This run uses the IHP SG13G2 PDK with a modified .lib file. The gates' delay, capacitance and power values were changed, so the results differ from those of the original IHP SG13G2. The other PDK files (.lef, .gds, wire RC) are unchanged.

==> src/rtl/load_ext_pipe_if.sv <==
// Load-extender handshake bundle: request beat in, aligned result out, plus the AdEL counter.
// Latency: none (wiring only).
// Backpressure: in_ready/out_ready follow the usual valid/ready rules; the slave side is the pipe.
interface load_ext_pipe_if #(
    parameter int DATA_W = 32,
    parameter int TAG_W  = 5,
    parameter int CNT_W  = 16
);
    localparam int OFS_W = $clog2(DATA_W/8);

    logic              in_valid;
    logic              in_ready;
    logic [OFS_W-1:0]  in_ofs;
    logic [DATA_W-1:0] in_rdata;
    logic [2:0]        in_mode;
    logic [DATA_W-1:0] in_old;
    logic [TAG_W-1:0]  in_tag;
    logic              out_valid;
    logic              out_ready;
    logic [DATA_W-1:0] out_data;
    logic [TAG_W-1:0]  out_tag;
    logic              out_adel;
    logic [CNT_W-1:0]  adel_cnt;

    modport master (
        output in_valid, in_ofs, in_rdata, in_mode, in_old, in_tag, out_ready,
        input  in_ready, out_valid, out_data, out_tag, out_adel, adel_cnt
    );

    modport slave (
        input  in_valid, in_ofs, in_rdata, in_mode, in_old, in_tag, out_ready,
        output in_ready, out_valid, out_data, out_tag, out_adel, adel_cnt
    );
endinterface

==> src/rtl/load_ext_pipe.sv <==
// Registered load-data aligner/extender with AdEL flagging and a saturating AdEL counter.
// Latency: 1 cycle, 1 result/cycle sustained; outputs come only from the main register.
// Backpressure: main + skid entries; in_ready = !skid_valid. LOAD_EXT_LWLR_EN enables lwl/lwr merging.
module load_ext_pipe #(
    parameter int DATA_W = 32,
    parameter int TAG_W  = 5,
    parameter int CNT_W  = 16
) (
    input  logic           clk,
    input  logic           reset_n,
    input  logic           flush,
    load_ext_pipe_if.slave bus
);
    localparam int OFS_W = $clog2(DATA_W/8);

    generate
        if (DATA_W != 32 && DATA_W != 64) begin : g_bad_data_w
            $error("load_ext_pipe: DATA_W must be 32 or 64");
        end
    endgenerate

    logic [DATA_W-1:0] sh;
    logic [DATA_W-1:0] ext_dat;
    logic              ext_adel;

`ifdef LOAD_EXT_LWLR_EN
    logic [1:0]  b;
    logic [31:0] lwl_r;
    logic [31:0] lwr_r;

    assign b     = bus.in_ofs[1:0];
    assign lwl_r = (bus.in_rdata[31:0] << {2'd3 - b, 3'b000})
                 | (bus.in_old[31:0] & ~(32'hFFFF_FFFF << {2'd3 - b, 3'b000}));
    assign lwr_r = (bus.in_rdata[31:0] >> {b, 3'b000})
                 | (bus.in_old[31:0] & ~(32'hFFFF_FFFF >> {b, 3'b000}));
`else
    logic unused_old;
    assign unused_old = ^bus.in_old;
`endif

    always_comb begin
        sh       = bus.in_rdata >> {bus.in_ofs, 3'b000};
        ext_dat  = sh;
        ext_adel = 1'b0;
        case (bus.in_mode)
            3'b001: ext_dat = DATA_W'(sh[7:0]);
            3'b010: ext_dat = DATA_W'($signed(sh[7:0]));
            3'b011: begin
                ext_dat  = DATA_W'(sh[15:0]);
                ext_adel = bus.in_ofs[0];
            end
            3'b100: begin
                ext_dat  = DATA_W'($signed(sh[15:0]));
                ext_adel = bus.in_ofs[0];
            end
            3'b111: begin
                ext_dat  = DATA_W'($signed(sh[31:0]));
                ext_adel = |bus.in_ofs[1:0];
            end
`ifdef LOAD_EXT_LWLR_EN
            3'b101: ext_dat = DATA_W'($signed(lwl_r));
            3'b110: ext_dat = DATA_W'($signed(lwr_r));
`endif
            default: ext_adel = |bus.in_ofs;
        endcase
        if (ext_adel) begin
            ext_dat = '0;
        end
    end

    logic              main_vld, skid_vld;
    logic [DATA_W-1:0] main_dat, skid_dat;
    logic [TAG_W-1:0]  main_tag, skid_tag;
    logic              main_adel, skid_adel;
    logic [CNT_W-1:0]  adel_cnt;
    logic              accept, deliver;

    assign accept  = bus.in_valid & ~skid_vld;
    assign deliver = main_vld & bus.out_ready;

    always_ff @(posedge clk or negedge reset_n) begin
        if (!reset_n) begin
            main_vld  <= 1'b0;
            skid_vld  <= 1'b0;
            main_dat  <= '0;
            main_tag  <= '0;
            main_adel <= 1'b0;
            skid_dat  <= '0;
            skid_tag  <= '0;
            skid_adel <= 1'b0;
            adel_cnt  <= '0;
        end else if (flush) begin
            main_vld <= 1'b0;
            skid_vld <= 1'b0;
        end else begin
            if (deliver && main_adel && adel_cnt != '1) begin
                adel_cnt <= adel_cnt + CNT_W'(1);
            end
            if (accept && (!main_vld || deliver)) begin
                main_vld  <= 1'b1;
                main_dat  <= ext_dat;
                main_tag  <= bus.in_tag;
                main_adel <= ext_adel;
            end else if (accept) begin
                skid_vld  <= 1'b1;
                skid_dat  <= ext_dat;
                skid_tag  <= bus.in_tag;
                skid_adel <= ext_adel;
            end else if (deliver && skid_vld) begin
                // in_ready is low here, so no beat can race the skid promotion
                main_dat  <= skid_dat;
                main_tag  <= skid_tag;
                main_adel <= skid_adel;
                skid_vld  <= 1'b0;
            end else if (deliver) begin
                main_vld <= 1'b0;
            end
        end
    end

    assign bus.in_ready  = ~skid_vld;
    assign bus.out_valid = main_vld;
    assign bus.out_data  = main_dat;
    assign bus.out_tag   = main_tag;
    assign bus.out_adel  = main_adel;
    assign bus.adel_cnt  = adel_cnt;
endmodule

==> src/flat_wrapper.sv <==
// flat-port wrapper written by rule: the top's interface ports become plain ports
module load_ext_pipe_flat 
#(
    parameter int DATA_W = 32,
    parameter int TAG_W  = 5,
    parameter int CNT_W  = 16
)
  (clk, reset_n, flush, bus_in_valid, bus_in_ofs, bus_in_rdata, bus_in_mode, bus_in_old, bus_in_tag, bus_out_ready, bus_in_ready, bus_out_valid, bus_out_data, bus_out_tag, bus_out_adel, bus_adel_cnt);
  load_ext_pipe_if #(.DATA_W(DATA_W), .TAG_W(TAG_W), .CNT_W(CNT_W)) bus_i ();
  input  logic clk;
  input  logic reset_n;
  input  logic flush;
  input wire logic [$bits(bus_i.in_valid)-1:0] bus_in_valid;
  input wire logic [$bits(bus_i.in_ofs)-1:0] bus_in_ofs;
  input wire logic [$bits(bus_i.in_rdata)-1:0] bus_in_rdata;
  input wire logic [$bits(bus_i.in_mode)-1:0] bus_in_mode;
  input wire logic [$bits(bus_i.in_old)-1:0] bus_in_old;
  input wire logic [$bits(bus_i.in_tag)-1:0] bus_in_tag;
  input wire logic [$bits(bus_i.out_ready)-1:0] bus_out_ready;
  output wire logic [$bits(bus_i.in_ready)-1:0] bus_in_ready;
  output wire logic [$bits(bus_i.out_valid)-1:0] bus_out_valid;
  output wire logic [$bits(bus_i.out_data)-1:0] bus_out_data;
  output wire logic [$bits(bus_i.out_tag)-1:0] bus_out_tag;
  output wire logic [$bits(bus_i.out_adel)-1:0] bus_out_adel;
  output wire logic [$bits(bus_i.adel_cnt)-1:0] bus_adel_cnt;
  assign bus_i.in_valid = bus_in_valid;
  assign bus_i.in_ofs = bus_in_ofs;
  assign bus_i.in_rdata = bus_in_rdata;
  assign bus_i.in_mode = bus_in_mode;
  assign bus_i.in_old = bus_in_old;
  assign bus_i.in_tag = bus_in_tag;
  assign bus_i.out_ready = bus_out_ready;
  assign bus_in_ready = bus_i.in_ready;
  assign bus_out_valid = bus_i.out_valid;
  assign bus_out_data = bus_i.out_data;
  assign bus_out_tag = bus_i.out_tag;
  assign bus_out_adel = bus_i.out_adel;
  assign bus_adel_cnt = bus_i.adel_cnt;
  load_ext_pipe #(.DATA_W(DATA_W), .TAG_W(TAG_W), .CNT_W(CNT_W)) u_core (.clk(clk), .reset_n(reset_n), .flush(flush), .bus(bus_i));
endmodule
==> config.mk <==
export PLATFORM = ihp-sg13g2
export DESIGN_NAME = load_ext_pipe_flat
export DESIGN_NICKNAME = d
export VERILOG_FILES = /design/src/rtl/load_ext_pipe_if.sv /design/src/rtl/load_ext_pipe.sv /design/src/flat_wrapper.sv
export SDC_FILE = /design/constraint.sdc
export NUM_CORES = 1
export LEC_CHECK = 0
export BUFFER_PORTS_ARGS = -buffer_cell sg13g2_buf_2
export CAP_MARGIN = 10
export CORE_ASPECT_RATIO = 1.25
export CORE_MARGIN = 35
export CORE_UTILIZATION = 40
export CTS_BUF_LIST = sg13g2_buf_4
export CTS_CLUSTER_DIAMETER = 150
export CTS_CLUSTER_SIZE = 6
export DETAILED_ROUTE_END_ITERATION = 7
export HOLD_SLACK_MARGIN = 0.1
export LIB_FILES = /design/modified/sg13g2_stdcell_typ_1p20V_25C.lib
export SLEW_MARGIN = 20
export SYNTH_ARGS = -nofsm -noshare
export SYNTH_HDL_FRONTEND = slang
export SYNTH_SLANG_ARGS = --single-unit
==> constraint.sdc <==
create_clock -name clk -period 5.22 [get_ports clk]
set_input_delay 0.261 -clock clk [delete_from_list [all_inputs] [get_ports clk]]
set_output_delay 0.261 -clock clk [all_outputs]
set_load 0.02 [all_outputs]
==> ihp-sg13g2_excerpts/config.mk <==
# Some lines of ihp-sg13g2/config.mk
# The design's config.mk overrides what is set with ?=.
export DONT_USE_CELLS += \
sg13g2_lgcp_1 \
sg13g2_sighold \
sg13g2_slgcp_1 \
sg13g2_dfrbp_2
export MIN_ROUTING_LAYER    ?= Metal2
export MAX_ROUTING_LAYER    ?= Metal5
==> ihp-sg13g2_excerpts/tech.lef <==
# Some lines of ihp-sg13g2/lef/sg13g2_tech.lef
LAYER Metal2
  TYPE ROUTING ;
  DIRECTION VERTICAL ;
  PITCH 0.48 ;
  WIDTH 0.20 ;
END Metal2
LAYER Metal3
  TYPE ROUTING ;
  DIRECTION HORIZONTAL ;
  PITCH 0.42 ;
  WIDTH 0.20 ;
END Metal3
LAYER Metal4
  TYPE ROUTING ;
  DIRECTION VERTICAL ;
  PITCH 0.48 ;
  WIDTH 0.20 ;
END Metal4
LAYER Metal5
  TYPE ROUTING ;
  DIRECTION HORIZONTAL ;
  PITCH 0.42 ;
  WIDTH 0.20 ;
END Metal5
# Some lines of ihp-sg13g2/lef/sg13g2_stdcell.lef
SITE CoreSite
  CLASS CORE ;
  SIZE 0.48 BY 3.78 ;
END CoreSite
==> ihp-sg13g2_excerpts/setRC.tcl <==
# Some lines of ihp-sg13g2/setRC.tcl
# Resistance in kohm and capacitance in pF, per um of wire. Final timing uses extracted values instead.
set_layer_rc -layer Metal2 -resistance 2.53519E-03 -capacitance 1.69121E-04
set_layer_rc -layer Metal3 -resistance 1.54329E-03 -capacitance 1.82832E-04
set_layer_rc -layer Metal4 -resistance 6.31424E-04 -capacitance 1.66454E-04
set_layer_rc -layer Metal5 -resistance 6.84051E-04 -capacitance 8.57431E-05
set_wire_rc -signal -resistance 2.07259E-03 -capacitance 1.73072E-04
set_wire_rc -clock -resistance 2.48603E-03 -capacitance 1.44812E-04
==> ihp-sg13g2_excerpts/modified/cells.lib <==
/* Modified .lib (not the original IHP SG13G2 values) */
/* Excerpt of the modified library that the flow read. It holds, for a selection of cell families,
   the type with the most total area after synthesis (run 1). It also covers part of the worst setup
   path after synthesis (run 1). Some of that path's arcs have their delay table, with only the
   index points near the path's slews and loads. Where several tables fit an arc's edges, the
   slowest sets its delay; tables that set no delay on this path are left out. Further tables are
   examples, with their first few index points only. Everything else is left out. */
/* /design/modified/sg13g2_stdcell_typ_1p20V_25C.lib (modified) */
library (sg13g2_stdcell_typ_1p20V_25C) {
  delay_model : table_lookup;
  capacitive_load_unit (1,pf);
  leakage_power_unit : "1pW";
  time_unit : "1ns";
  voltage_unit : "1V";
  nom_voltage : 1.2;
  power_lut_template (POWER_7x7ds1) {
    variable_1 : input_transition_time;
    variable_2 : total_output_net_capacitance;
  }
  lu_table_template (TIMING_DELAY_7x7ds1) {
    variable_1 : input_net_transition;
    variable_2 : total_output_net_capacitance;
  }
  power_lut_template (passive_POWER_7x1ds1) {
    variable_1 : input_transition_time;
  }
  cell (sg13g2_a21o_1) {
    area : 12.7008;
    cell_leakage_power : 131.386;
    pin (X) {
      direction : "output";
      function : "((A1*A2)+B1)";
      max_capacitance : 0.3;
    }
    pin (A1) {
      direction : "input";
      capacitance : 0.00288063;
      rise_capacitance : 0.00287258;
      fall_capacitance : 0.0028887;
    }
    pin (A2) {
      direction : "input";
      capacitance : 0.00297578;
      rise_capacitance : 0.00302247;
      fall_capacitance : 0.00292908;
    }
    pin (B1) {
      direction : "input";
      capacitance : 0.00278953;
      rise_capacitance : 0.00285772;
      fall_capacitance : 0.00272135;
    }
  }
  cell (sg13g2_a221oi_1) {
    area : 14.5152;
    pin (Y) {
      direction : "output";
      function : "!((A1*A2)+(B1*B2)+C1)";
      max_capacitance : 0.3;
      timing () {
        related_pin : "A2";
        timing_sense : negative_unate;
        timing_type : combinational;
        when : "(A1 * B1 * !B2 * !C1)";
        cell_rise (TIMING_DELAY_7x7ds1) {
          index_1 ("0.0186, 0.0966, 0.174, 0.3294");
          index_2 ("0.001, 0.0234, 0.039");
          values ( \
            "0.221821, 0.595182, 0.851802", \
            "0.278421, 0.654132, 0.911139", \
            "0.316871, 0.697925, 0.955342", \
            "0.374424, 0.777058, 1.03749" \
          );
        }
      }
    }
    pin (A1) {
      direction : "input";
      capacitance : 0.00314454;
      rise_capacitance : 0.00311773;
      fall_capacitance : 0.00317136;
    }
    pin (A2) {
      direction : "input";
      capacitance : 0.00318262;
      rise_capacitance : 0.00323381;
      fall_capacitance : 0.00313144;
    }
    pin (B1) {
      direction : "input";
      capacitance : 0.0031;
      rise_capacitance : 0.00309118;
      fall_capacitance : 0.00310882;
    }
    pin (B2) {
      direction : "input";
      capacitance : 0.00320183;
      rise_capacitance : 0.00327036;
      fall_capacitance : 0.0031333;
    }
    pin (C1) {
      direction : "input";
      capacitance : 0.00302725;
      rise_capacitance : 0.00310937;
      fall_capacitance : 0.00294514;
    }
  }
  cell (sg13g2_and2_1) {
    area : 9.072;
    cell_leakage_power : 116.969;
    pin (X) {
      direction : "output";
      function : "(A*B)";
      max_capacitance : 0.3;
    }
    pin (A) {
      direction : "input";
      capacitance : 0.00345788;
      rise_capacitance : 0.00346034;
      fall_capacitance : 0.00345541;
    }
    pin (B) {
      direction : "input";
      capacitance : 0.00344912;
      rise_capacitance : 0.00352172;
      fall_capacitance : 0.00337653;
    }
  }
  cell (sg13g2_and3_2) {
    area : 12.7008;
    pin (X) {
      direction : "output";
      function : "(A*B*C)";
      max_capacitance : 0.6;
      timing () {
        related_pin : "C";
        timing_sense : positive_unate;
        timing_type : combinational;
        cell_fall (TIMING_DELAY_7x7ds1) {
          index_1 ("0.0966, 0.174");
          index_2 ("0.001, 0.0468");
          values ( \
            "0.202726, 0.314539", \
            "0.252565, 0.367509" \
          );
        }
      }
    }
    pin (A) {
      direction : "input";
      capacitance : 0.00347407;
      rise_capacitance : 0.00346899;
      fall_capacitance : 0.00347914;
    }
    pin (B) {
      direction : "input";
      capacitance : 0.00343259;
      rise_capacitance : 0.00349633;
      fall_capacitance : 0.00336884;
    }
    pin (C) {
      direction : "input";
      capacitance : 0.00343786;
      rise_capacitance : 0.00351691;
      fall_capacitance : 0.00335882;
    }
  }
  cell (sg13g2_buf_1) {
    area : 7.2576;
    cell_leakage_power : 83.8409;
    pin (X) {
      direction : "output";
      function : "A";
      max_capacitance : 0.3;
    }
    pin (A) {
      direction : "input";
      capacitance : 0.002535;
      rise_capacitance : 0.00256786;
      fall_capacitance : 0.00250214;
    }
  }
  cell (sg13g2_buf_2) {
    area : 9.072;
    pin (X) {
      direction : "output";
      function : "A";
      max_capacitance : 0.6;
      timing () {
        related_pin : "A";
        timing_sense : positive_unate;
        timing_type : combinational;
        cell_fall (TIMING_DELAY_7x7ds1) {
          index_1 ("0.0186, 0.0966, 0.174");
          index_2 ("0.001, 0.0468");
          values ( \
            "0.103171, 0.20714", \
            "0.164486, 0.270652", \
            "0.204798, 0.314183" \
          );
        }
      }
    }
    pin (A) {
      direction : "input";
      capacitance : 0.00293357;
      rise_capacitance : 0.00298256;
      fall_capacitance : 0.00288458;
    }
  }
  cell (sg13g2_dfrbpq_1) {
    area : 48.9888;
    cell_leakage_power : 484.99;
    pin (Q) {
      direction : "output";
      function : "IQ";
      max_capacitance : 0.3;
      timing () {
        related_pin : "CLK";
        timing_sense : non_unate;
        timing_type : rising_edge;
        cell_rise (TIMING_DELAY_7x7ds1) {
          index_1 ("0.0186, 0.0966");
          index_2 ("0.001, 0.0234, 0.039");
          values ( \
            "0.171943, 0.243712, 0.291359", \
            "0.213271, 0.285672, 0.333447" \
          );
        }
      }
    }
    pin (CLK) {
      direction : "input";
      capacitance : 0.00423761;
      rise_capacitance : 0.00454311;
      fall_capacitance : 0.0038812;
      internal_power () {
        rise_power (passive_POWER_7x1ds1) {
          index_1 ("0.0186, 0.0966");
          values ( \
            "0.0107154, 0.0103407" \
          );
        }
      }
    }
    pin (D) {
      direction : "input";
      capacitance : 0.00217202;
      rise_capacitance : 0.00215658;
      fall_capacitance : 0.00218747;
    }
    pin (RESET_B) {
      direction : "input";
      capacitance : 0.00778259;
      rise_capacitance : 0.00779778;
      fall_capacitance : 0.00776992;
    }
    ff (IQ,IQN) {
      clear : "RESET_B'";
      clocked_on : "CLK";
      next_state : "D";
    }
  }
  cell (sg13g2_inv_1) {
    area : 5.4432;
    cell_leakage_power : 83.1642;
    pin (Y) {
      direction : "output";
      function : "!(A)";
      max_capacitance : 0.3;
      timing () {
        related_pin : "A";
        timing_sense : negative_unate;
        timing_type : combinational;
        cell_rise (TIMING_DELAY_7x7ds1) {
          index_1 ("0.0186, 0.0966");
          index_2 ("0.001, 0.0234, 0.039");
          values ( \
            "0.0329035, 0.135835, 0.205019", \
            "0.0637334, 0.203806, 0.275747" \
          );
        }
      }
    }
    pin (A) {
      direction : "input";
      capacitance : 0.00329757;
      rise_capacitance : 0.00335708;
      fall_capacitance : 0.00323807;
    }
  }
  cell (sg13g2_mux2_1) {
    area : 18.144;
    cell_leakage_power : 312.851;
    pin (X) {
      direction : "output";
      function : "(!S*A0)+(S*A1)";
      max_capacitance : 0.3;
      timing () {
        related_pin : "A0";
        timing_sense : positive_unate;
        timing_type : combinational;
        cell_rise (TIMING_DELAY_7x7ds1) {
          index_1 ("0.0186, 0.0966");
          index_2 ("0.001, 0.0234, 0.039");
          values ( \
            "0.104979, 0.198819, 0.257803", \
            "0.152169, 0.246451, 0.305563" \
          );
        }
      }
      internal_power () {
        related_pin : "S";
        rise_power (POWER_7x7ds1) {
          index_1 ("0.0186, 0.0966, 0.174");
          index_2 ("0.001, 0.0234");
          values ( \
            "0.0103475, 0.0107814", \
            "0.0102434, 0.0106553", \
            "0.0102078, 0.010539" \
          );
        }
      }
    }
    pin (A0) {
      direction : "input";
      capacitance : 0.00300299;
      rise_capacitance : 0.00304885;
      fall_capacitance : 0.00295713;
    }
    pin (A1) {
      direction : "input";
      capacitance : 0.00311538;
      rise_capacitance : 0.00316105;
      fall_capacitance : 0.00306971;
    }
    pin (S) {
      direction : "input";
      capacitance : 0.00545433;
      rise_capacitance : 0.00550432;
      fall_capacitance : 0.00540435;
    }
  }
  cell (sg13g2_nand2_1) {
    area : 7.2576;
    cell_leakage_power : 64.9965;
    pin (Y) {
      direction : "output";
      function : "!(A*B)";
      max_capacitance : 0.3;
      timing () {
        related_pin : "A";
        timing_sense : negative_unate;
        timing_type : combinational;
        cell_rise (TIMING_DELAY_7x7ds1) {
          index_1 ("0.0186, 0.0966, 0.174");
          index_2 ("0.001, 0.0234");
          values ( \
            "0.0370303, 0.141582", \
            "0.0712401, 0.211106", \
            "0.0883123, 0.266192" \
          );
        }
      }
    }
    pin (A) {
      direction : "input";
      capacitance : 0.0040403;
      rise_capacitance : 0.0040987;
      fall_capacitance : 0.00398191;
    }
    pin (B) {
      direction : "input";
      capacitance : 0.00416937;
      rise_capacitance : 0.00433444;
      fall_capacitance : 0.00400428;
    }
  }
  cell (sg13g2_nor2_1) {
    area : 7.2576;
    cell_leakage_power : 86.2404;
    pin (Y) {
      direction : "output";
      function : "!(A+B)";
      max_capacitance : 0.3;
    }
    pin (A) {
      direction : "input";
      capacitance : 0.00395288;
      rise_capacitance : 0.00391583;
      fall_capacitance : 0.00398993;
    }
    pin (B) {
      direction : "input";
      capacitance : 0.00379478;
      rise_capacitance : 0.0038906;
      fall_capacitance : 0.00369894;
    }
  }
  cell (sg13g2_nor3_2) {
    area : 16.3296;
    pin (Y) {
      direction : "output";
      function : "!(A+B+C)";
      max_capacitance : 0.6;
      timing () {
        related_pin : "B";
        timing_sense : negative_unate;
        timing_type : combinational;
        cell_rise (TIMING_DELAY_7x7ds1) {
          index_1 ("0.0186, 0.0966, 0.174");
          index_2 ("0.001, 0.0468");
          values ( \
            "0.125513, 0.522626", \
            "0.173133, 0.579067", \
            "0.201382, 0.629869" \
          );
        }
      }
    }
    pin (A) {
      direction : "input";
      capacitance : 0.0074876;
      rise_capacitance : 0.00740208;
      fall_capacitance : 0.00757311;
    }
    pin (B) {
      direction : "input";
      capacitance : 0.00747734;
      rise_capacitance : 0.0074752;
      fall_capacitance : 0.00747947;
    }
    pin (C) {
      direction : "input";
      capacitance : 0.0072434;
      rise_capacitance : 0.00746609;
      fall_capacitance : 0.0070207;
    }
  }
  cell (sg13g2_o21ai_1) {
    area : 9.072;
    cell_leakage_power : 178.562;
    pin (Y) {
      direction : "output";
      function : "!((A1+A2)*B1)";
      max_capacitance : 0.3;
      timing () {
        related_pin : "B1";
        timing_sense : negative_unate;
        timing_type : combinational;
        when : "(!A1 * A2)";
        cell_fall (TIMING_DELAY_7x7ds1) {
          index_1 ("0.0966, 0.174");
          index_2 ("0.001, 0.0234");
          values ( \
            "0.0836495, 0.268795", \
            "0.101641, 0.323813" \
          );
        }
      }
      internal_power () {
        related_pin : "B1";
        rise_power (POWER_7x7ds1) {
          index_1 ("0.0186, 0.0966, 0.174");
          index_2 ("0.001, 0.0234, 0.039");
          values ( \
            "0.00110473, 0.00143974, 0.00143476", \
            "0.00100468, 0.00128577, 0.00131119", \
            "0.00110141, 0.00119141, 0.00128036" \
          );
        }
      }
    }
    pin (A1) {
      direction : "input";
      capacitance : 0.00519219;
      rise_capacitance : 0.00533484;
      fall_capacitance : 0.00504954;
    }
    pin (A2) {
      direction : "input";
      capacitance : 0.00514452;
      rise_capacitance : 0.00543241;
      fall_capacitance : 0.00485664;
    }
    pin (B1) {
      direction : "input";
      capacitance : 0.00494283;
      rise_capacitance : 0.00508141;
      fall_capacitance : 0.00480425;
    }
  }
  cell (sg13g2_or3_1) {
    area : 12.7008;
    cell_leakage_power : 174.35;
    pin (X) {
      direction : "output";
      function : "(A+B+C)";
      max_capacitance : 0.3;
      timing () {
        related_pin : "A";
        timing_sense : positive_unate;
        timing_type : combinational;
        cell_rise (TIMING_DELAY_7x7ds1) {
          index_1 ("0.174, 0.3294, 0.6408");
          index_2 ("0.001, 0.0234, 0.039");
          values ( \
            "0.215847, 0.327833, 0.398517", \
            "0.281955, 0.398107, 0.468227", \
            "0.375469, 0.502364, 0.572207" \
          );
        }
      }
    }
    pin (A) {
      direction : "input";
      capacitance : 0.00272394;
      rise_capacitance : 0.00273505;
      fall_capacitance : 0.00271284;
    }
    pin (B) {
      direction : "input";
      capacitance : 0.00265401;
      rise_capacitance : 0.0026926;
      fall_capacitance : 0.00261542;
    }
    pin (C) {
      direction : "input";
      capacitance : 0.00252323;
      rise_capacitance : 0.00262436;
      fall_capacitance : 0.00242212;
    }
  }
  cell (sg13g2_xnor2_1) {
    area : 14.5152;
    cell_leakage_power : 218.139;
    pin (Y) {
      direction : "output";
      function : "!(A^B)";
      max_capacitance : 0.3;
      timing () {
        related_pin : "A";
        timing_sense : non_unate;
        timing_type : combinational;
        cell_rise (TIMING_DELAY_7x7ds1) {
          index_1 ("0.0186, 0.0966");
          index_2 ("0.001, 0.0234");
          values ( \
            "0.0679951, 0.233019", \
            "0.102422, 0.273229" \
          );
        }
      }
    }
    pin (A) {
      direction : "input";
      capacitance : 0.00584666;
      rise_capacitance : 0.00588118;
      fall_capacitance : 0.00581214;
    }
    pin (B) {
      direction : "input";
      capacitance : 0.00529184;
      rise_capacitance : 0.00531399;
      fall_capacitance : 0.00526969;
    }
  }
}
The following results are with the modified .lib, not the original.
# Cells and area after synthesis (run 1), for the excerpt's cell types
[synth_cells_by_type]
columns = ["cell", "n", "area_um2"]
rows = [
  ["dfrbpq_1", 94, 4604.9],
  ["mux2_1", 71, 1288.2],
  ["o21ai_1", 80, 725.8],
  ["a21o_1", 28, 355.6],
  ["nand2_1", 38, 275.8],
  ["buf_1", 28, 203.2],
  ["inv_1", 27, 147.0],
  ["a221oi_1", 8, 116.1],
  ["xnor2_1", 8, 116.1],
  ["nor2_1", 15, 108.9],
  ["buf_2", 11, 99.8],
  ["or3_1", 3, 38.1],
  ["and2_1", 4, 36.3],
  ["nor3_2", 2, 32.7],
  ["and3_2", 2, 25.4],
  ["types not in the excerpt (15)", 92, 934.4],
  ["total", 511, 9108.3],
]

# Cell delays on the worst setup path before layout (run 1)
# No wires, ideal clock.
[synth_launch]
path_type = "in2reg"
port_arrival_ns = 0.2610
[synth_path_arcs]
columns = ["cell", "arc", "edges", "input_transition_ns", "load_pF", "arc_delay_ns", "out_arrival_ns"]
rows = [
  ["buf_2", "A to X", "fall to fall", 0.0000, 0.0346, 0.1644, 0.4254],
  ["and3_2", "C to X", "fall to fall", 0.1082, 0.0075, 0.2260, 0.6514],
  ["nor3_2", "B to Y", "fall to rise", 0.0508, 0.0158, 0.2747, 0.9262],
  ["buf_2", "A to X", "rise to rise", 0.2783, 0.0508, 0.3756, 1.3018],
  ["or3_1", "A to X", "rise to rise", 0.1942, 0.0030, 0.2344, 1.5362],
  ["buf_2", "A to X", "rise to rise", 0.0491, 0.0457, 0.2360, 1.7722],
  ["o21ai_1", "B1 to Y", "rise to fall", 0.1727, 0.0031, 0.1224, 1.8946],
  ["a221oi_1", "A2 to Y", "fall to rise", 0.1278, 0.0022, 0.3134, 2.2080],
]
[synth_path_end]
t_arrival_ns = 2.2080
t_required_ns = 5.0327
slack_ns = 2.8246

The following results are with the modified .lib, not the original.
==> results of run 1 <==
metrics by stage:
stage | utilization | std cells | power (mW)
after detailed placement | 0.461 | 626 | 1.56
after global placement | 0.461 | 626 | 1.55
after global routing | 0.479 | 652 | 1.95
final | 0.479 | 652 | 1.86
after CTS | 0.479 | 652 | 1.88
after floorplan | - | 511 | 1.40
state kept, by name, indices dropped and copies added (netlist names):
| name | count |
|---|---|
| u_core.bus.out_data | 32 |
| u_core.skid_dat | 32 |
| u_core.bus.adel_cnt | 16 |
| u_core.bus.out_tag | 5 |
| u_core.skid_tag | 5 |
| u_core.bus.out_adel | 1 |
| u_core.bus.out_valid | 1 |
| u_core.skid_adel | 1 |
| u_core.skid_vld | 1 |
routing by layer:
metal	GRT usage	vias to the layer above	wire length, um
Metal1	-	2142	-
Metal2	0.154	1976	12000
Metal3	0.0789	110	8160
Metal4	0	0	641
Metal5	0	-	0
cells by family after synthesis:
logic type      count (synthesis)
compound gates                145
simple gates                  122
buf+inv                        66
mux                            72
flops                          94
xor+xnor                       12
how the worst max path moves through the flow:
| stage | slack, ns | start | cells past startpoint | to |
|---|---|---|---|---|
| 3_5_place_dp | 2.00 | bus_in_mode[1] | 7 | u_core.skid_dat[27]$_DFFE_PN0P_ |
| 3_3_place_gp | 2.07 | bus_in_mode[1] | 7 | u_core.skid_dat[27]$_DFFE_PN0P_ |
| 6_report | 2.30 | flush | 7 | u_core.bus.adel_cnt[10]$_DFFE_PN0P_ |
| 5_1_grt | 1.98 | u_core.skid_vld$_DFFE_PN0P_ | 6 | u_core.bus.out_data[27]$_DFFE_PN0P_ |
| 4_1_cts | 2.22 | u_core.skid_vld$_DFFE_PN0P_ | 6 | u_core.bus.out_data[28]$_DFFE_PN0P_ |
| 2_1_floorplan | 2.82 | bus_in_ofs[0] | 8 | u_core.bus.out_data[16]$_DFFE_PN0P_ |
placed cells by master (no fill, tap or decap), types with 4 or more instances in the layout:
| master | instances |
|---|---|
| mux2_1 | 71 |
| inv_1 | 27 |
| o21ai_1 | 80 |
| and2_1 | 4 |
| buf_2 | 103 |
| a221oi_1 | 8 |
| nor3_1 | 11 |
| buf_1 | 51 |
| nor2_1 | 15 |
| nor4_1 | 4 |
| xnor2_1 | 8 |
| nand2_1 | 38 |
| xor2_1 | 4 |
| nand3_1 | 16 |
| a21o_1 | 28 |
| buf_4 | 19 |
| dfrbpq_1 | 94 |
| nor2b_1 | 12 |
| a21oi_1 | 29 |
| dlygate4sd3_1 | 7 |
timing repair:
action / CTS / global route
endpoints found under the hold margin: 15 / 0
hold buffers: 7 / 0
gates resized for setup: 0 / 0
where the power goes:
group          internal [mW]  switching, mW
registers               1.10         0.0567
logic                  0.154          0.209
clock network          0.138          0.197
critical path, cell delays in order:
cell and delay (ns):
dlygate4sd3_1 0.61, buf_2 0.23, nor2b_2 0.22, nand4_1 0.63, nor3_1 0.81, nand4_1 0.42
xnor2_1 0.19
area by class of cell:
class	count	share of cell area
inverter	27	0.0140
timing repair buffer	161	0.135
clock buffer	19	0.0263
multi-input combinational	351	0.386
sequential	94	0.439
==> flow_summary.yaml, run 1 <==
status:
  status: "complete, but fails checks"
  violations: "max-fanout violations"
global_route:
  antenna_found_initial: 0
  grt_pass1_wl_um: 30900
  grt_pass1_vias: 4281
  grt_util_all_layers: 0.0563
  grt_max_degree: 17
  gr-total-overflow: 0
critical_path:
  criticalPathCategory: "in -> reg"
  cp.arrival_ns: 3.37
  r2r_setup_slack_ns: 2.33
  cp.required_ns: 5.67
  r2r_start: "u_core.skid_vld$_DFFE_PN0P_"
  regToRegEndpoint: "u_core.bus.out_data[30]$_DFFE_PN0P_"
  r2r_cells: 6
  critPathLaunchType: "input pin"
  crit_path_end_kind: "flop"
  cp_max_fo: 6
clock_network:
  postCtsSetupBuffers: 0
  cts_tree: "done"
  clkTransAtPathRegs_ns: 0.10
  cts_buffers: 17
  cts_root_buf: "buf_4"
  cts-htree-levels: 4
  clock_latency_ns: 0.59
  clock-sinks: 94
  cts_buffer_depth: 2
yosys:
  ys_seq_elements: 94
  synthDistinctLibCells: 30
  synth_mux_area_frac: 0.146
  synthCells: 511
  syn_avg_cell_area_um2: 17.8
  yosys-top-cells-count: "dfrbpq_1 (94), o21ai_1 (80), mux2_1 (71), nand2_1 (38), a21oi_1 (29)"
  synth_simple_gate_area_frac: 0.120
  yosys.area.top_type: "dfrbpq_1"
  synth_top_area_frac: 0.506
  yosysMostFrequentCell: "dfrbpq_1"
  synth_compound_area_frac: 0.160
  netlist_area_um2: 9110
  synth.area.top_cells: "dfrbpq_1 (51%), mux2_1 (14%), o21ai_1 (8.0%)"
  synth_comb_area_leader: "compound AO/OA/AOI/OAI gates"
  syn-num-nets: 590
  synth_xor_area_frac: 0.0191
  ys_seq_area_frac: 0.506
  yosys_warnings: 1
  ys.flop_type: "dfrbpq_1"
timing:
  period_needed_ns: 2.92
  whs_ns: 0.150
  drv_fanout: 1
  hold_viol: 0
  tightestPinTransition_ns: 0.903
  clock_skew_ns: 0.0188
  fin_ws_ns: 2.30
  max_slew_margin: 0.640
  final_max_slew_viol_count: 0
  finalSetupViolCount: 0
  timing.final.crit_share: 0.559
  fmax_mhz: 343
  tns_ns: 0
  grt_setup_unrepaired: "no"
die:
  rows: 43
  ioPinCount: 135
  fp.dieW_um: 205
  start_util: 0.415
  num_tap_cells: 0
  die_h_um: 239
  core-area_um2: 21900
  die-area_um2: 48900
placed_design:
  detailedPlace.worstSlack_ns: 2.00
  dpl_cell_area_um2: 10100
  port_buffers: 102
  gp_routability_congestion: 0.506
  dpl.hpwl_um: 16900
finish:
  fin_area_um2: 10500
  area_growth_pct: 15.3
  seq_area_um2: 4600
  n_antenna_cell: 0
  multi_input_area_um2: 4050
  fill_cells: 1315
  drive_gt1_frac: 0.202
  fin_nets: 731
route:
  wirelength_um: 20800
  drc: 0
  wire_per_inst_um: 31.9
  ant_nets: 0
  viasPerCell: 6.48
  first_pass_iters: 5
  drtIter0Drc: 225
  vias: 4228
min_path:
  holdCritStartpoint: "bus_in_valid"
  hold_path.class: "in -> reg"
  hold_depth: 3
  whs_endpoint: "u_core.bus.out_valid$_DFFE_PN0P_"
pwr:
  ir_worst_vdd_mv: 1.61
  leakagePower_nw: 646
  power_density_nw_per_um2: 177
run:
  drv_cap: 0
No activity file was read; power rests on OpenSTA's default activity.
==> run 2, diff against run 1 <==
- clock period: 5.22 -> 2.72 ns (I/O delays scaled with it)
The following results are with the modified .lib, not the original.
==> run 2 against run 1 <==
Compared with the run above:
- the flow still finishes with violations (max-fanout violations)
- largest cell class unchanged
- critical endpoint unchanged
- sequential share of layout area fell by 0.93 points
- sequential cell count did not move
- clock-buffer cell count did not move
- largest power group unchanged
- combinational power rose by 96%
- critical path depth fell by 2
==> flow_summary.yaml, run 2 (synthesis results as in run 1) <==
status:
  status: "complete, but fails checks"
  violations: "max-fanout violations"
clock_network:
  cts_tree: "done"
  cts_root_buf: "buf_4"
  clkTransAtPathRegs_ns: 0.12
  clock-sinks: 94
  postCtsSetupBuffers: 0
  cts-htree-levels: 4
  cts_buffer_depth: 2
  cts_buffers: 17
  cts.repair.resized: 0
  clock_latency_ns: 0.58
run:
  drv_cap: 0
critical_path:
  cp.required_ns: 3.16
  cp_max_fo: 5
  critPathLaunchType: "flop"
  crit_start: "u_core.bus.adel_cnt[0]$_DFFE_PN0P_"
  r2r_cells: 5
  r2r_setup_slack_ns: 0.12
  criticalPathCategory: "reg -> reg"
  r2r_start: "u_core.bus.adel_cnt[0]$_DFFE_PN0P_"
  cp.arrival_ns: 3.04
  crit_path_end_kind: "flop"
  regToRegEndpoint: "u_core.bus.adel_cnt[10]$_DFFE_PN0P_"
  crit_path_top_delay_cell: "nor3_1"
  cp_cell_sequence: "and4_1, nand4_1, nor3_1, nand4_1, xnor2_1"
  path_buf_inv: 0
  cp.depth: 5
  slowest_delay_ns: 0.76
  crit_family: "simple AND/OR/NAND/NOR gates"
  cp_common_cell: "nand4_1"
finish:
  drive_gt1_frac: 0.219
  layout_common_cells: "buf_2 (113), dfrbpq_1 (94), o21ai_1 (80)"
  fin_nets: 747
  multi_input_area_um2: 4050
  final_cells: 668
  n_antenna_cell: 0
  fill_cells: 1285
  area_growth_pct: 17.8
  final_common_cell: "buf_2"
  seq_area_um2: 4600
timing:
  finalSetupViolCount: 0
  grt_setup_unrepaired: "yes"
  fmax_mhz: 385
  hold_viol: 0
  drv_fanout: 1
  clock_skew_ns: 0.0216
  timing.final.crit_share: 0.954
  final_max_slew_viol_count: 0
  tightestPinTransition_ns: 0.677
  max_slew_margin: 0.730
  period_needed_ns: 2.60
  fin_ws_ns: 0.124
  whs_ns: 0.131
  tns_ns: 0
die:
  start_util: 0.415
  ioPinCount: 135
  die-area_um2: 48900
  num_tap_cells: 0
  core-area_um2: 21900
  fp.dieW_um: 205
  die_h_um: 239
  rows: 43
min_path:
  hold_depth: 3
  whs_endpoint: "u_core.bus.out_data[27]$_DFFE_PN0P_"
  hold_path.class: "in -> reg"
  holdCritStartpoint: "bus_in_rdata[27]"
global_route:
  grt_pass1_wl_um: 31100
  groute.layer.metal3.usage: 0.0777
  use_metal4: 0
  grt_max_degree: 17
  grt_util_all_layers: 0.0567
  top_usage_layer: "Metal2"
  antenna_found_initial: 0
  grt_pass1_vias: 4303
  grt_util_metal2: 0.157
  gr-total-overflow: 0
route:
  wirelength_um: 20900
  first_pass_iters: 5
  viasPerCell: 6.34
  ant_nets: 0
  drtIter0Drc: 228
  vias: 4233
  wire_per_inst_um: 31.3
  drc: 0
placed_design:
  dpl.cell_count: 638
  detailedPlace.worstSlack_ns: 0.181
  dpl.hpwl_um: 17000
  port_buffers: 102
  gp_routability_congestion: 0.507
pwr:
  finalPower_mw: 3.59
  ir_worst_vdd_mv: 3.64
  leakagePower_nw: 642
  power_density_nw_per_um2: 334
[run 2: cell count changes in the layout (fill, tap and decap cells not counted), sizes merged]
cell,previous run,this run
buf,173,185
dlygate4sd3,7,11
[run 2: power by group]
| part | switching (mW) | internal [mW] |
|---|---|---|
| combinational | 0.402 | 0.308 |
| sequential | 0.109 | 2.12 |
| clock | 0.385 | 0.265 |
[run 2: how the worst max path moves through the flow]
stage / to / slack [ns]
2_1_floorplan: u_core.bus.adel_cnt[13]$_DFFE_PN0P_ / 0.38
3_3_place_gp: u_core.bus.out_data[15]$_DFFE_PN0P_ / 0.21
3_5_place_dp: u_core.bus.out_data[10]$_DFFE_PN0P_ / 0.18
4_1_cts: u_core.bus.adel_cnt[10]$_DFFE_PN0P_ / 0.15
5_1_grt: u_core.bus.adel_cnt[10]$_DFFE_PN0P_ / -0.04
6_report: u_core.bus.adel_cnt[10]$_DFFE_PN0P_ / 0.12
[run 2: worst reg2reg max path, delay by kind of cell, from the launching register on]
kind / cells / stage delay (ns)
flip-flops: 1 / 0.30
AND/OR/NAND/NOR: 4 / 2.00
XOR/XNOR: 1 / 0.19
[run 2: area by class of cell]
type	count	area share
Sequential cell	94	0.429
Inverter	27	0.0137
Timing Repair Buffer	177	0.153
Multi-Input combinational cell	351	0.378
Clock buffer	19	0.0257
[run 2: repair_timing]
item                                   in CTS  in global routing
hold buffers                               10                  1
endpoints found under the hold margin      16                  1
setup endpoints to repair                   0                  2
[run 2: metrics by stage]
stage | utilization | cell area (um2)
detailed placement | 0.469 | 10300
CTS | 0.489 | 10700
floorplan | - | 9110
global route | 0.489 | 10700
global placement | 0.469 | 10300
finish | 0.489 | 10700
[run 2: layer usage]
layer / vias to the layer above / routed length [um]
Metal5: - / 0
Metal4: 0 / 743
Metal3: 101 / 8130
Metal2: 1950 / 12100
Metal1: 2182 / -
==> run 3, diff against run 2 <==
- RECOVER_POWER: unset -> 100
The following results are with the modified .lib, not the original.
==> run 3 against run 2 <==
Compared with the run above:
- the flow still finishes with violations (max-fanout violations)
- clock power is 0.6% lower
- first-iteration DRC count down 6.1%
- maximum frequency about the same
- via count increased by 0.33%
- non-clock buffer count did not move
- global-route usage unchanged
- register-to-register slack about the same
- sequential share of layout area grew 0.59 points
- cell area fell by 1.4%
- total power is 1.1% lower
- die area unchanged
- critical path type unchanged
==> flow_summary.yaml, run 3 (synthesis results as in run 1) <==
clock_network:
  cts_buffer_depth: 2
  cts.repair.resized: 0
  clkTransAtPathRegs_ns: 0.12
  postCtsSetupBuffers: 0
  cts_root_buf: "buf_4"
  cts_buffers: 17
  cts-htree-levels: 4
  cts_tree: "done"
  clock_latency_ns: 0.58
  clock-sinks: 94
placed_design:
  gp_routability_congestion: 0.507
  port_buffers: 102
  detailedPlace.worstSlack_ns: 0.181
  dpl.hpwl_um: 17000
critical_path:
  regToRegEndpoint: "u_core.bus.adel_cnt[10]$_DFFE_PN0P_"
  criticalPathCategory: "reg -> reg"
  cp.required_ns: 3.15
  cp_common_cell: "nand4_1"
  crit_path_end_kind: "flop"
  crit_family: "simple AND/OR/NAND/NOR gates"
  crit_path_top_delay_cell: "nor3_1"
  path_buf_inv: 0
  cp_cell_sequence: "and4_1, nand4_1, nor3_1, nand4_1, xnor2_1"
  cp.arrival_ns: 3.03
  r2r_setup_slack_ns: 0.12
  slowest_delay_ns: 0.75
  r2r_cells: 5
  r2r_start: "u_core.bus.adel_cnt[0]$_DFFE_PN0P_"
  critPathLaunchType: "flop"
  crit_start: "u_core.bus.adel_cnt[0]$_DFFE_PN0P_"
  cp_max_fo: 5
die:
  ioPinCount: 135
  rows: 43
  num_tap_cells: 0
  core-area_um2: 21900
  die-area_um2: 48900
  fp.dieW_um: 205
  die_h_um: 239
  start_util: 0.415
route:
  dr_wl_metal3_um: 8170
  ant_nets: 0
  wirelength_um: 20800
  drtIter0Drc: 214
  first_pass_iters: 4
  vias: 4247
  dr_wl_metal4_um: 562
  metal2_length_um: 12100
  viasPerCell: 6.36
  wire_per_inst_um: 31.2
  drc: 0
timing:
  grt_setup_unrepaired: "yes"
  period_needed_ns: 2.60
  max_slew_margin: 0.730
  fmax_mhz: 385
  clock_skew_ns: 0.0241
  drv_fanout: 1
  tightestPinTransition_ns: 0.676
  fin_ws_ns: 0.123
  timing.final.crit_share: 0.955
  hold_viol: 0
  finalSetupViolCount: 0
  final_max_slew_viol_count: 0
min_path:
  whs_endpoint: "u_core.bus.out_data[27]$_DFFE_PN0P_"
  hold_depth: 3
  hold_path.class: "in -> reg"
  holdCritStartpoint: "bus_in_rdata[27]"
pwr:
  finalPower_mw: 3.55
  power_density_nw_per_um2: 335
  ir_worst_vdd_mv: 2.54
  leakagePower_nw: 643
global_route:
  grt_pass1_vias: 4303
  antenna_found_initial: 0
  gr-total-overflow: 0
  grt_max_degree: 17
  grt_pass1_wl_um: 31100
  grt_util_all_layers: 0.0567
status:
  violations: "max-fanout violations"
  status: "complete, but fails checks"
finish:
  n_antenna_cell: 0
  final_common_cell: "buf_1"
  fin_nets: 747
  area_growth_pct: 16.2
  layout_common_cells: "buf_1 (113), dfrbpq_1 (94), o21ai_1 (80)"
  drive_gt1_frac: 0.120
run:
  drv_cap: 0
==> run 3: layout make-up <==
cell class	count	area, um2
fill	1315	11300
sequential	94	4600
multi-input combinational	351	4040
timing repair buffer	177	1510
clock buffer	19	276
inverter	27	147
==> run 3: what timing repair did <==
action                                  in CTS  in global routing
hold buffers                                10                  1
endpoints found under the setup margin       0                  2
hold endpoints to repair                    16                  1
==> run 3: routing by layer <==
metal,part of all wire,vias up,track usage
Metal5,0.00019,-,0
Metal1,-,2181,-
Metal4,0.027,2,0
Metal3,0.39,95,0.0777
Metal2,0.58,1969,0.157
==> run 3: worst max-delay path by stage <==
stage	to	slack [ns]	depth (start not counted)
floorplan	u_core.bus.adel_cnt[13]$_DFFE_PN0P_	0.38	6
CTS	u_core.bus.adel_cnt[10]$_DFFE_PN0P_	0.15	5
global route	u_core.bus.adel_cnt[10]$_DFFE_PN0P_	-0.04	5
detailed placement	u_core.bus.out_data[10]$_DFFE_PN0P_	0.18	8
finish	u_core.bus.adel_cnt[10]$_DFFE_PN0P_	0.12	5
global placement	u_core.bus.out_data[15]$_DFFE_PN0P_	0.21	8
==> run 3: tightest hold or removal path: stages <==
cell and delay (ns):
buf_2 0.12, a21oi_1 0.26, o21ai_1 0.16
==> run 3: report_power, final <==
group,switching (mW),internal [mW]
Clock,0.382,0.265
Combinational,0.403,0.274
Sequential,0.106,2.12
Total,0.891,2.66
==> run 3: through the flow <==
| stage | hold slack [ns] | utilization | instances | TNS [ns] | instance area [um2] |
|---|---|---|---|---|---|
| after detailed placement | 0.336 | 0.469 | 638 | 0 | 10300 |
| final | 0.138 | 0.483 | 668 | 0 | 10600 |
| after global routing | 0.102 | 0.483 | 668 | -0.0720 | 10600 |
| after global placement | 0.329 | 0.469 | 638 | 0 | 10300 |
| after floorplan | 0.243 | - | 511 | 0 | 9110 |
| after CTS | 0.105 | 0.489 | 667 | 0 | 10700 |
